$ cat src/rtl/mod_step_counter.sv
// Programmable-modulus step counter: wrap/saturate, synchronous load, terminal-count pulse, sticky boundary flag.
// Latency: value and flags update one clock edge after inputs are sampled; no combinational input-to-output paths.
// Backpressure: none; Enable gates counting (optional prescaler via `define MOD_STEP_COUNTER_PRESCALE_EN).
module mod_step_counter #(
  parameter int WIDTH      = 8,
  parameter int STEP_WIDTH = 4,
  parameter int PRESCALE   = 4
) (
  input  logic                  CLK,
  input  logic                  RST_N,
  input  logic                  Enable,
  input  logic                  UP_DOWN,
  input  logic                  Mode,
  input  logic [STEP_WIDTH-1:0] Step,
  input  logic [WIDTH-1:0]      Limit,
  input  logic                  Load,
  input  logic [WIDTH-1:0]      Load_Value,
  input  logic                  Clear_Flag,
  output logic [WIDTH-1:0]      value,
  output logic                  Terminal_Count,
  output logic                  Boundary_Flag
);

  // One extra bit so sums near 2^WIDTH never overflow silently.
  localparam int EW = WIDTH + 1;

  if (STEP_WIDTH < 1 || STEP_WIDTH > WIDTH || PRESCALE < 1) begin : g_param_err
    $error("mod_step_counter: invalid parameter combination");
  end

  logic [WIDTH-1:0] r_value;
  logic             r_tc;
  logic             r_flag;

  logic [EW-1:0]    w_val_x;
  logic [EW-1:0]    w_step_x;
  logic [EW-1:0]    w_lim_x;
  logic [EW-1:0]    w_lim_p1;
  logic [EW-1:0]    w_up_sum;
  logic [EW-1:0]    w_up_wrap;
  logic [EW:0]      w_dn_full;
  logic [WIDTH-1:0] w_dn_sub;
  logic [WIDTH-1:0] w_up_wrap_v;
  logic [WIDTH-1:0] w_dn_wrap_v;
  logic [WIDTH-1:0] w_next;
  logic             w_event;
  logic             w_tick;
  logic             w_count;

  assign w_val_x  = {1'b0, r_value};
  assign w_step_x = EW'(Step);
  assign w_lim_x  = {1'b0, Limit};
  assign w_lim_p1 = w_lim_x + EW'(1);
  assign w_up_sum = w_val_x + w_step_x;
  // Only used when w_up_sum > Limit, so it never underflows.
  assign w_up_wrap = w_up_sum - w_lim_p1;
  // value + (Limit+1) - Step; top bit flags a borrow when Step is oversized.
  assign w_dn_full = {1'b0, w_val_x} + {1'b0, w_lim_p1} - {1'b0, w_step_x};
  assign w_dn_sub  = r_value - w_step_x[WIDTH-1:0];

  // Oversized steps (Step > Limit+1) are a caller error; fall back to 0 so the
  // value stays in range. This also keeps Limit=0 pinned at 0.
  assign w_up_wrap_v = (w_up_wrap <= w_lim_x) ? w_up_wrap[WIDTH-1:0] : '0;
  assign w_dn_wrap_v = (!w_dn_full[EW] && (w_dn_full[EW-1:0] <= w_lim_x))
                       ? w_dn_full[WIDTH-1:0] : '0;

`ifdef MOD_STEP_COUNTER_PRESCALE_EN
  localparam int PW = (PRESCALE > 1) ? $clog2(PRESCALE) : 1;

  logic [PW-1:0] r_pre;
  logic          w_pre_last;

  assign w_pre_last = (r_pre == PW'(PRESCALE - 1));
  assign w_tick     = Enable & w_pre_last;

  // Prescaler: counts enabled cycles, restarts on Load, frozen while Enable=0.
  always_ff @(posedge CLK or negedge RST_N) begin
    if (!RST_N) begin
      r_pre <= '0;
    end else if (Load) begin
      r_pre <= '0;
    end else if (Enable) begin
      r_pre <= w_pre_last ? '0 : r_pre + PW'(1);
    end
  end
`else
  assign w_tick = Enable;
`endif

  assign w_count = w_tick & ~Load & (Step != '0);

  // Next-value and boundary-event decode for one counting step.
  always_comb begin
    w_next  = r_value;
    w_event = 1'b0;
    if (w_val_x > w_lim_x) begin
      // Out-of-range start (overload or lowered Limit) snaps to the bound.
      w_next  = UP_DOWN ? '0 : Limit;
      w_event = 1'b1;
    end else if (UP_DOWN) begin
      if (w_up_sum <= w_lim_x) begin
        w_next = w_up_sum[WIDTH-1:0];
      end else begin
        w_next  = Mode ? Limit : w_up_wrap_v;
        w_event = 1'b1;
      end
    end else begin
      if (w_val_x >= w_step_x) begin
        w_next = w_dn_sub;
      end else begin
        w_next  = Mode ? '0 : w_dn_wrap_v;
        w_event = 1'b1;
      end
    end
  end

  // Counter state, terminal-count pulse and sticky flag (set beats clear).
  always_ff @(posedge CLK or negedge RST_N) begin
    if (!RST_N) begin
      r_value <= '0;
      r_tc    <= 1'b0;
      r_flag  <= 1'b0;
    end else begin
      if (Load) begin
        r_value <= Load_Value;
      end else if (w_count) begin
        r_value <= w_next;
      end
      r_tc   <= w_count & w_event;
      r_flag <= (w_count & w_event) | (r_flag & ~Clear_Flag);
    end
  end

  assign value          = r_value;
  assign Terminal_Count = r_tc;
  assign Boundary_Flag  = r_flag;

endmodule

$ cat config.mk
export PLATFORM = asap7
export DESIGN_NAME = mod_step_counter
export DESIGN_NICKNAME = d
export VERILOG_FILES = /design/src/rtl/mod_step_counter.sv
export SDC_FILE = /design/constraint.sdc
export NUM_CORES = 1
export LEC_CHECK = 0
export BUFFER_PORTS_ARGS = -buffer_cell BUFx2_ASAP7_75t_R
export CAP_MARGIN = 20
export CORE_ASPECT_RATIO = 1.2
export CORE_MARGIN = 1
export CORE_UTILIZATION = 41
export CORNER = WC
export CTS_BUF_LIST = BUFx8_ASAP7_75t_R
export CTS_CLUSTER_DIAMETER = 10
export DETAILED_ROUTE_END_ITERATION = 6
export SYNTH_ARGS = -nofsm -noshare
export SYNTH_HDL_FRONTEND = slang
export SYNTH_SLANG_ARGS = --single-unit
export TNS_END_PERCENT = 20
$ cat constraint.sdc
# times in ps, capacitances in fF
create_clock -name CLK -period 2210 [get_ports CLK]
set_clock_uncertainty 5 [all_clocks]
set_input_delay 221 -clock CLK [delete_from_list [all_inputs] [get_ports CLK]]
set_output_delay 221 -clock CLK [all_outputs]
set_load 2 [all_outputs]
-- Word-level counts from Yosys, hierarchy flattened
Cells that the tools add are included.
- add/subtract/negate cells: 6
- order comparisons: 5
- multiplexer cells: 15
- bitwise gates (word level): 7
- reduce and logical (&&, ||, !) cells: 4
- operators by type and width (kind ; number):
    $mux W8 ; 11
    $le A9 B8 Y1 ; 3
    $add A8 B9 Y10 ; 1
    $sub A10 B4 Y10 ; 1
    $add A8 B1 Y9 const B ; 1
    $add A8 B4 Y9 ; 1
    $sub A9 B9 Y9 ; 1
    $ge A8 B4 Y1 ; 1
    $gt A8 B8 Y1 ; 1
    $sub A8 B4 Y8 ; 1
    $and A1 B1 Y1 ; 4
    $mux W1 ; 4
    $reduce_bool A4 Y1 ; 1
    $not A1 Y1 ; 2
    $reduce_bool A2 Y1 ; 1
    $logic_and A1 B1 Y1 ; 1
    $logic_not A1 Y1 ; 1
    $or A1 B1 Y1 ; 1
- bits in registers: 10
- input port bits: 27
- output and inout port bits: 10
- logic and storage cells: 40

-- Depth between registers and ports, before layout
Gate-level depths: netlist (run 1).
- depth after elaboration: 12
- depth in mapped cells: 24
- gate-level depth less buffers: 22

-- Least setup slack after synthesis (run 1)
Ideal clock, no wire load.
- path kind: input to register
- start point: input Limit[0]
- end point: register r_value[2], in the netlist value[2]
- library setup time: 10.6 ps
- data arrival time: 1346.7 ps
- required time: 2194.4 ps
- setup slack: 847.7 ps
- cell stages on the path: 24
- path buffers: 2
- path through: BUFx2 XNOR2x2 FAx1 FAx1 INVx1 FAx1 INVx1 FAx1 FAx1 FAx1 INVx1 FAx1 FAx1 INVx1 AO21x1 AO21x1 AO221x1 OA211x2 AO22x1 AND2x2 OR5x1 AO221x1 OA211x2 BUFx6f
- word-level cells in the longest chain between the ends: 12
- elaborated cells on any way between the ends: 20
- classes of those cells: add/sub (4); order compare (4); mux (10); reduce/logical (2)
- ends and longest elaborated chain (item ; RTL line ; source):
    start: declaration ; 15 ; input logic [WIDTH-1:0] Limit,
    $add A8 B1 Y9 ; 53 ; assign w_lim_p1 = w_lim_x + EW'(1);
    $add A8 B9 Y10 ; 58 ; assign w_dn_full = {1'b0, w_val_x} + {1'b0, w_lim_p1} - {1'b0, w_step_x};
    $sub A10 B4 Y10 ; 58 ;
    $le A9 B8 Y1 or $logic_not A1 Y1 (tied branches) ; 64 ; assign w_dn_wrap_v = (!w_dn_full[EW] && (w_dn_full[EW-1:0] <= w_lim_x))
    $logic_and A1 B1 Y1 ; 64 ;
    $mux W8 ; 65 ; ? w_dn_full[WIDTH-1:0] : '0;
    $mux W8 ; 111 ; w_next = Mode ? '0 : w_dn_wrap_v;
    $mux W8 ; 108 ; if (w_val_x >= w_step_x) begin
    $mux W8 ; 100 ; end else if (UP_DOWN) begin
    $mux W8 (*) ; 96 ; if (w_val_x > w_lim_x) begin
    $mux W8 (*) ; 126 ; end else if (w_count) begin
    $mux W8 (*) ; 124 ; if (Load) begin
    end signal: assignment ; 125 ; r_value <= Load_Value;
    end signal: assignment ; 127 ; r_value <= w_next;
    end: declaration ; 31 ; logic [WIDTH-1:0] r_value;
Mark *: on every way between the ends. The rest lies on a longest branch, timed or not. The select of a mux whose other input is x is not followed.
A chain may end at the register's enable or synchronous reset.

-- Final worst setup path (run 1)
Ends and elaborated chain as after synthesis.

==> results of run 1 <==
==> power breakdown <==
group          internal, mW  switching [mW]  total (mW)
Sequential          0.00488         0.00280     0.00770
Clock               0.00359         0.00142     0.00502
Combinational        0.0324          0.0338      0.0665
==> cell type report <==
| cell class | instances | area (µm²) |
|---|---|---|
| tie | 10 | 0.437 |
| inverter | 51 | 2.33 |
| tap | 82 | 2.39 |
| multi-input combinational | 288 | 34.7 |
| clock buffer | 3 | 0.525 |
| fill | 580 | 56.6 |
| timing repair buffer | 36 | 2.62 |
| sequential | 10 | 3.79 |
==> worst max path at each step <==
stage / endpoint / slack (ps) / cells after the start
floorplan: value[2] / 848 / 24
global placement: value[2] / 818 / 23
detailed placement: value[2] / 789 / 23
CTS: value[2] / 853 / 23
global route: value[2] / 790 / 23
finish: value[2] / 847 / 23
==> cells by family (layout without fill, tap and decap cells) <==
logic type / Yosys count / count (layout) / share of synthesized area (%)
AOI/OAI and AO/OA: 117 / 117 / 33.1
and+or+nand+nor: 108 / 108 / 23.3
buffers and inverters: 76 / 90 / 10.7
adders and majority gates: 35 / 35 / 13.5
xor gates and xnor gates: 28 / 28 / 10.5
DFF: 10 / 10 / 8.77
other: 1 / 10 / 0.101
==> registers in the layout (all words and copies together), names as in the netlist <==
name / flops
Boundary_Flag: 1
value: 8
Terminal_Count: 1
==> metrics by stage <==
stage	cells	setup WS, ps	hold slack [ps]	power (mW)
floorplan	384	848	108	0.0665
global placement	477	818	98.7	0.0738
detailed placement	477	789	99.7	0.0740
CTS	480	853	101	0.0792
global route	480	790	103	0.0828
finish	480	847	99.1	0.0792
==> placed cells by master (no fill, tap or decap), types with 13 or more instances in the layout <==
cell	n
INVx1	45
BUFx2	36
AO21x1	28
AND3x1	25
XNOR2x2	23
OA21x2	19
MAJx2	18
NAND2x1	17
FAx1	17
AND2x2	15
NOR2x1	15
AO221x1	14
OR3x1	13
==> critical path, delay by kind of cell <==
family	cells	cell delay [ps]
buffers and inverters	5	179
XOR/XNOR	1	72
AO/OA/AOI/OAI	7	334
AND/OR/NAND/NOR	2	98
adder cells (fa/ha/maj)	8	500
==> cells in the mapped netlist, types with 2 or more instances <==
cell type,count
AND2x2,15
AND3x1,25
AND4x1,2
AND4x2,2
AO211x2,2
AO21x1,28
AO221x1,14
AO222x2,2
AO22x1,10
AO31x2,2
AO32x1,4
AOI211x1,3
AOI21x1,10
AOI22x1,3
BUFx2,12
BUFx3,8
BUFx6f,5
DFFASRHQNx1,10
FAx1,17
INVx1,45
INVx2,5
MAJx2,18
NAND2x1,17
NOR2x1,15
NOR3x1,3
OA211x2,8
OA21x2,19
OA22x2,2
OAI21x1,4
OR2x2,9
OR3x1,13
OR4x1,3
OR5x1,2
XNOR2x1,2
XNOR2x2,23
XOR2x2,3
==> per-layer routing <==
layer / track usage, % / vias to the layer above
M1: - / 1330
M2: 20.6 / 1977
M3: 18.7 / 206
M4: 0.714 / 22
M5: 1.54 / 0
M6: 0 / 0
M7: 0 / -
==> results.sh, run 1 <==
export IMPL_status="complete, no violations"
export IMPL_synth_cells=375
export IMPL_first_global_vias=3326
export IMPL_finalSetupTns_ps=0
export IMPL_place_gp_congestion=0.628
export IMPL_min_period_over_period_pct=61.7
export IMPL_final_setup_viol_count=0
export IMPL_nets=444
export IMPL_synth_ff_type="DFFASRHQNx1"
export IMPL_drive_gt1_share_pct=39.2
export IMPL_ant_nets=0
export IMPL_rsz0062_at_grt="false"
export IMPL_dieWidth_um=11.4
export IMPL_yosysTopAreaCell="DFFASRHQNx1"
export IMPL_slew_headroom_pct=40.3
export IMPL_r2r_slack_ps=979
export IMPL_synth_cell_types=46
export IMPL_path_cells="BUFx2 -> XNOR2x2 -> FAx1 -> FAx1 -> INVx1 -> FAx1 -> INVx1 -> FAx1 -> FAx1 -> FAx1 -> INVx1 -> FAx1 -> FAx1 -> INVx1 -> AO21x1 -> AO21x1 -> AO221x1 -> OA211x2 -> AO22x1 -> AND2x2 -> OR5x1 -> AO221x1 -> OA211x2"
export IMPL_yosysSeqAreaShare_pct=8.77
export IMPL_wl_m4_um=81
export IMPL_areaGrowthSynthToFinish_pct=8.40
export IMPL_io_buffers=36
export IMPL_cp_end_kind="flip-flop"
export IMPL_wl_mm=1.06
export IMPL_power_density_nw_per_um2=1690
export IMPL_grt_pass1_wl_mm=1.70
export IMPL_power_leakage_nw=427
export IMPL_irDropWorstVdd_v=0.000469
export IMPL_final_area_um2=46.8
export IMPL_synth_area_um2=43.2
export IMPL_clk_latency_ps=59
export IMPL_finalCriticalPeriod_ps=1363
export IMPL_postCtsSetupBuffers=0
export IMPL_grt_usage_pct=8.66
export IMPL_die_area_um2=151
export IMPL_post_cts_resized=0
export IMPL_diodes=0
export IMPL_wl_m3_um=557
export IMPL_cts_sinks=10
export IMPL_cap_viol_max_count=0
export IMPL_worst_path_max_fanout=12
export IMPL_clk_pin_slew_ps=16
export IMPL_slowest_delay_ps=122
export IMPL_fp_dieH_um=13.2
export IMPL_crit_start="Limit[0]"
export IMPL_drv_slew=0
export IMPL_cts_max_level=1
export IMPL_timing_critical_path_required_ps=2255
export IMPL_async_flop_share_pct=100
export IMPL_worst_path_max_delay_cell="FAx1"
export IMPL_drtIter0Drc=147
export IMPL_ioPinCount=37
export IMPL_worst_pin_slew_ps=191
export IMPL_critPathLaunchType="input port"
export IMPL_cts_root_buf="BUFx8"
export IMPL_yosysTopAreaCellShare_pct=8.77
export IMPL_cts_tree="done"
export IMPL_cp_arrival_ps=1408
export IMPL_fin_util_pct=45.3
export IMPL_min_path_type="flip-flop to flip-flop"
export IMPL_synth_warnings=1
export IMPL_crit_top_cell="FAx1"
export IMPL_core_um2=103
export IMPL_r2r_start="value[1]"
export IMPL_initial_utilization_pct=41.8
export IMPL_hp_start="Boundary_Flag"
export IMPL_via_per_inst=7.36
export IMPL_wl_per_cell_um=2.20
export IMPL_routed_top_layer="M5"
export IMPL_overflow=0
export IMPL_place_area_um2=46.3
export IMPL_holdBufCountCts=0
export IMPL_hpwl_um=884
export IMPL_numCtsBuffers=3
export IMPL_yosys_top_cells_area="DFFASRHQNx1, XNOR2x2, FAx1, AO21x1, MAJx2"
export IMPL_hold_end="Boundary_Flag"
export IMPL_ff2ff_path_depth=21
export IMPL_crit_type="input port to flip-flop"
export IMPL_clock_fmax_mhz=734
export IMPL_drc=0
export IMPL_hold_depth=2
export IMPL_synth_avg_cell_area_um2=0.115
export IMPL_timing_rr_end="value[2]"
export IMPL_grt_max_degree=21
export IMPL_num_rows=41
export IMPL_ys_seq_elements=10
export IMPL_wl_m2_um=398
export IMPL_dr_pass1_iters=6
export IMPL_num_vias=3535
export IMPL_cts_buffer_depth=2
export IMPL_hold_viol_final=0
(Power assumes the default switching activity.)
==> run 2: changes to the inputs <==
Clock period 2210 ps to 1323 ps, I/O delays scaled along.
==> run 2 against run 1 <==
  * Via count is 0.82% higher
  * Clock power up 68%
  * Count of clock-buffer cells in the layout stayed put
  * Final cell count increased by 0.63%
  * Die area stayed put
  * Routed wire length shrank 0.19%
  * Core utilization increased by 0.21 points
  * Worst setup slack worse by 750 ps
  * Register-to-register slack lost 870 ps
  * Sequential share of layout area is essentially flat
  * Global-route usage barely moved
  * Critical path type unchanged
  * Largest power group unchanged
  * Highest routed layer unchanged
==> results.sh, run 2 (synthesis results as in run 1) <==
export IMPL_wl_mm=1.06
export IMPL_cap_viol_max_count=0
export IMPL_ff2ff_path_depth=21
export IMPL_final_common_cell="INVx1"
export IMPL_worst_path_max_delay_cell="FAx1"
export IMPL_worst_pin_slew_ps=198
export IMPL_first_global_vias=3311
export IMPL_areaGrowthSynthToFinish_pct=8.91
export IMPL_final_setup_viol_count=0
export IMPL_cts_buffer_depth=2
export IMPL_wl_per_cell_um=2.18
export IMPL_final_area_um2=47.1
export IMPL_drc=0
export IMPL_timing_rr_end="value[2]"
export IMPL_fp_dieH_um=13.2
export IMPL_cp_arrival_ps=1267
export IMPL_cts_max_level=1
export IMPL_nets=447
export IMPL_cts_root_buf="BUFx8"
export IMPL_ioPinCount=37
export IMPL_drtIter0Drc=124
export IMPL_rsz0062_at_grt="false"
export IMPL_cts_sinks=10
export IMPL_numCtsBuffers=3
export IMPL_hpwl_um=882
export IMPL_min_path_type="input port to asynchronous set/reset pin"
export IMPL_place_area_um2=46.5
export IMPL_initial_utilization_pct=41.8
export IMPL_timing_hold_ws_ps=69.3
export IMPL_power_leakage_nw=430
export IMPL_holdBufCountCts=0
export IMPL_timing_critical_path_required_ps=1368
export IMPL_num_rows=41
export IMPL_mostFrequentLayoutCells="INVx1, BUFx2, AO21x1, AND3x1, XNOR2x2"
export IMPL_cp_end_kind="flip-flop"
export IMPL_postCtsSetupBuffers=0
export IMPL_finalCriticalPeriod_ps=1221
export IMPL_total_power_mw=0.132
export IMPL_crit_start="Limit[0]"
export IMPL_crit_type="input port to flip-flop"
export IMPL_finalSetupTns_ps=0
export IMPL_drive_gt1_share_pct=39.7
export IMPL_place_gp_congestion=0.609
export IMPL_core_um2=103
export IMPL_grt_max_degree=21
export IMPL_grt_pass1_wl_mm=1.68
export IMPL_cts_tree="done"
export IMPL_final_fill_count=592
export IMPL_dieWidth_um=11.4
export IMPL_dr_pass1_iters=4
export IMPL_die_area_um2=151
export IMPL_crit_top_cell="FAx1"
export IMPL_critPathLaunchType="input port"
export IMPL_drv_slew=0
export IMPL_ant_nets=0
export IMPL_grt_usage_pct=8.64
export IMPL_slowest_delay_ps=121
export IMPL_io_buffers=36
export IMPL_worst_path_max_fanout=8
export IMPL_status="complete, no violations"
export IMPL_clk_latency_ps=60
export IMPL_overflow=0
export IMPL_post_cts_resized=0
export IMPL_hold_viol_final=0
export IMPL_r2r_start="value[1]"
export IMPL_num_vias=3564
export IMPL_via_per_inst=7.38
export IMPL_power_density_nw_per_um2=2810
export IMPL_path_cells="BUFx2 -> XNOR2x2 -> FAx1 -> FAx1 -> INVx1 -> FAx1 -> INVx1 -> FAx1 -> FAx1 -> FAx1 -> INVx1 -> FAx1 -> FAx1 -> INVx1 -> AO21x1 -> AO21x1 -> AO221x1 -> OA211x2 -> AO22x1 -> AND2x2 -> OR5x1 -> AO221x1 -> OA211x2"
export IMPL_slew_headroom_pct=38.2
export IMPL_min_period_over_period_pct=92.3
export IMPL_clock_fmax_mhz=819
export IMPL_r2r_slack_ps=107
export IMPL_clk_pin_slew_ps=16
export IMPL_irDropWorstVdd_v=0.000819
export IMPL_diodes=0
export IMPL_largest_register_ffs=8
## run 2: critical path, delay by kind of cell
| family | cells | cell delay [ps] |
|---|---|---|
| fa+ha+maj | 8 | 488 |
| compound gates | 7 | 334 |
| buf+inv | 5 | 152 |
| simple gates | 2 | 99 |
| xor+xnor | 1 | 59 |
## run 2: area by class of cell
| cell class | instances | area [µm²] | area share (%) |
|---|---|---|---|
| Multi-Input combinational cell | 288 | 34.7 | 73.8 |
| Sequential cell | 10 | 3.79 | 8.05 |
| Timing Repair Buffer | 39 | 2.84 | 6.04 |
| Tap cell | 82 | 2.39 | 5.08 |
| Inverter | 51 | 2.33 | 4.96 |
| Clock buffer | 3 | 0.525 | 1.12 |
| Tie cell | 10 | 0.437 | 0.929 |
## run 2: where the power goes
group	internal, mW	switching [mW]	leakage [nW]
logic	0.0542	0.0570	397
registers	0.00815	0.00406	22.5
clock network	0.00600	0.00242	9.90
total	0.0683	0.0635	430
## run 2: metrics by stage
| step | setup slack, ps | util [%] | cells |
|---|---|---|---|
| after floorplan | 49.4 | - | 384 |
| after global placement | 58.7 | 45.0 | 480 |
| after detailed placement | 35.3 | 45.0 | 480 |
| after CTS | 99.1 | 45.5 | 483 |
| after global routing | 44.5 | 45.5 | 483 |
| final | 102 | 45.5 | 483 |
## run 2: how the worst max path moves through the flow
stage	endpoint	slack [ps]	depth (start not counted)
5_1_grt	value[2]	45	23
6_report	value[2]	102	23
3_5_place_dp	value[2]	35	23
3_3_place_gp	value[2]	59	23
2_1_floorplan	value[2]	49	24
4_1_cts	value[2]	99	23
## run 2: routing by layer
| layer | global-route usage, % | part of all wire, % | wire length, µm |
|---|---|---|---|
| M7 | 0 | 0 | 0 |
| M6 | 0 | 0 | 0 |
| M5 | 2.14 | 2.7 | 29 |
| M4 | 0.796 | 8.7 | 92 |
| M3 | 18.3 | 51 | 540 |
| M2 | 20.5 | 37 | 394 |
==> run 3: changes to the inputs <==
Settings changed: REMOVE_ABC_BUFFERS set to 1, TNS_END_PERCENT 20 to 1.
==> run 3 against run 2 <==
  * Final cell count grew 0.21%
  * Worst hold slack gained 0.74 ps
  * Worst setup slack lost 19 ps
  * Sequential power is essentially flat
  * Routed wire length grew 3.9%
  * Flip-flop and latch count is the same
==> results.sh, run 3 (synthesis results as in run 1) <==
export IMPL_status="complete, no violations"
export IMPL_hpwl_um=911
export IMPL_areaGrowthSynthToFinish_pct=9.31
export IMPL_first_global_vias=3367
export IMPL_cts_sinks=10
export IMPL_rsz0062_at_grt="false"
export IMPL_cts_tree="done"
export IMPL_cp_arrival_ps=1287
export IMPL_clk_latency_ps=60
export IMPL_min_path_type="input port to asynchronous set/reset pin"
export IMPL_wl_per_cell_um=2.26
export IMPL_postCtsSetupBuffers=0
export IMPL_drv_slew=0
export IMPL_critPathLaunchType="input port"
export IMPL_drtIter0Drc=85
export IMPL_fp_dieH_um=13.2
export IMPL_timing_rr_end="value[2]"
export IMPL_slew_headroom_pct=36.3
export IMPL_post_cts_resized=0
export IMPL_wl_m2_um=381
export IMPL_seq_power_share_pct=9.0
export IMPL_mostFrequentLayoutCells="INVx1, BUFx2, AO21x1, AND3x1, XNOR2x2"
export IMPL_die_area_um2=151
export IMPL_largest_register_ffs=8
export IMPL_overflow=0
export IMPL_combinationalPowerShare_pct=83.0
export IMPL_clock_fmax_mhz=806
export IMPL_clk_pin_slew_ps=17
export IMPL_nets=447
export IMPL_internal_power_mw=0.0703
export IMPL_numCtsBuffers=3
export IMPL_power_switching_mw=0.0647
export IMPL_io_buffers=36
export IMPL_power_density_nw_per_um2=2870
export IMPL_cp_end_kind="flip-flop"
export IMPL_initial_utilization_pct=41.8
export IMPL_worst_pin_slew_ps=204
export IMPL_num_vias=3600
export IMPL_final_common_cell="INVx1"
export IMPL_grt_usage_pct=8.95
export IMPL_min_period_over_period_pct=93.8
export IMPL_cts_max_level=1
export IMPL_clockPowerShare_pct=8.0
export IMPL_cts_root_buf="BUFx8"
export IMPL_r2r_start="value[1]"
export IMPL_grt_pass1_wl_mm=1.73
export IMPL_place_area_um2=46.5
export IMPL_grt_max_degree=21
export IMPL_via_per_inst=7.44
export IMPL_worst_path_max_fanout=8
export IMPL_wl_m3_um=607
export IMPL_setup_ws_ps=82.3
export IMPL_ioPinCount=37
export IMPL_wl_mm=1.10
export IMPL_num_rows=41
export IMPL_place_gp_congestion=0.589
export IMPL_drc=0
export IMPL_finalSetupTns_ps=0
export IMPL_drive_gt1_share_pct=39.8
export IMPL_ff2ff_path_depth=21
export IMPL_irDropWorstVdd_v=0.000935
export IMPL_crit_start="Limit[1]"
export IMPL_holdBufCountCts=0
export IMPL_finalCriticalPeriod_ps=1241
export IMPL_diodes=0
export IMPL_final_area_um2=47.2
export IMPL_dr_pass1_iters=4
export IMPL_timing_critical_path_required_ps=1369
export IMPL_ant_nets=0
export IMPL_wl_m4_um=83
export IMPL_r2r_slack_ps=102
export IMPL_final_fill_count=578
export IMPL_hold_viol_final=0
export IMPL_core_um2=103
export IMPL_cap_viol_max_count=0
export IMPL_final_setup_viol_count=0
export IMPL_dp_worst_setup_slack_ps=23.3
export IMPL_crit_type="input port to flip-flop"
export IMPL_cts_buffer_depth=2
export IMPL_power_leakage_nw=433
export IMPL_swShare_pct=47.8
export IMPL_dieWidth_um=11.4
export IMPL_timing_hold_ws_ps=70.0
run 3: cell count changes in the layout (fill, tap and decap cells not counted):
| cell | previous run | this run |
|---|---|---|
| BUFx8 | 3 | 4 |
run 3: power groups by stage:
stage	Combinational [mW]	Clock [mW]	Sequential [mW]
floorplan	0.0948	0	0.0118
global placement	0.112	0	0.0123
detailed placement	0.112	0	0.0123
CTS	0.112	0.0109	0.0122
global route	0.118	0.0112	0.0124
finish	0.112	0.0108	0.0122
run 3: how the worst max path moves through the flow:
stage,to,depth (start not counted)
after global routing,value[2],23
after floorplan,value[2],22
after detailed placement,value[2],23
final,value[2],23
after global placement,value[2],23
after CTS,value[2],23
run 3: area by class of cell:
type / count / area [µm²] / area share (%)
clock buffers: 4 / 0.700 / 1.48
repair buffers: 39 / 2.84 / 6.02
inverters: 51 / 2.33 / 4.94
well taps: 82 / 2.39 / 5.06
tie cells: 10 / 0.437 / 0.926
flip-flops and latches: 10 / 3.79 / 8.02
multi-input cells: 288 / 34.7 / 73.5
run 3: critical path, stage by stage:
cell and delay [ps]:
BUFx2 34, XNOR2x2 65, FAx1 97, FAx1 54, INVx1 31, FAx1 37, INVx1 29, FAx1 45
FAx1 49, FAx1 44, INVx1 29, FAx1 46, FAx1 118, INVx1 43, AO21x1 41, AO21x1 31
AO221x1 43, OA211x2 69, AO22x1 47, AND2x2 30, OR5x1 68, AO221x1 47, OA211x2 54
run 3: metrics by stage:
| stage | instances | utilization, % | total power, mW |
|---|---|---|---|
| after floorplan | 359 | - | 0.107 |
| after global placement | 480 | 45.0 | 0.124 |
| after detailed placement | 480 | 45.0 | 0.124 |
| after CTS | 484 | 45.7 | 0.135 |
| after global routing | 484 | 45.7 | 0.141 |
| final | 484 | 45.7 | 0.135 |
run 3: per-layer routing:
metal / share of wire [%] / global-route usage, %
M4: 7.6 / 1.21
M2: 35 / 19.8
M6: 0 / 0
M5: 2.1 / 1.22
M7: 0 / 0
M3: 55 / 20.6
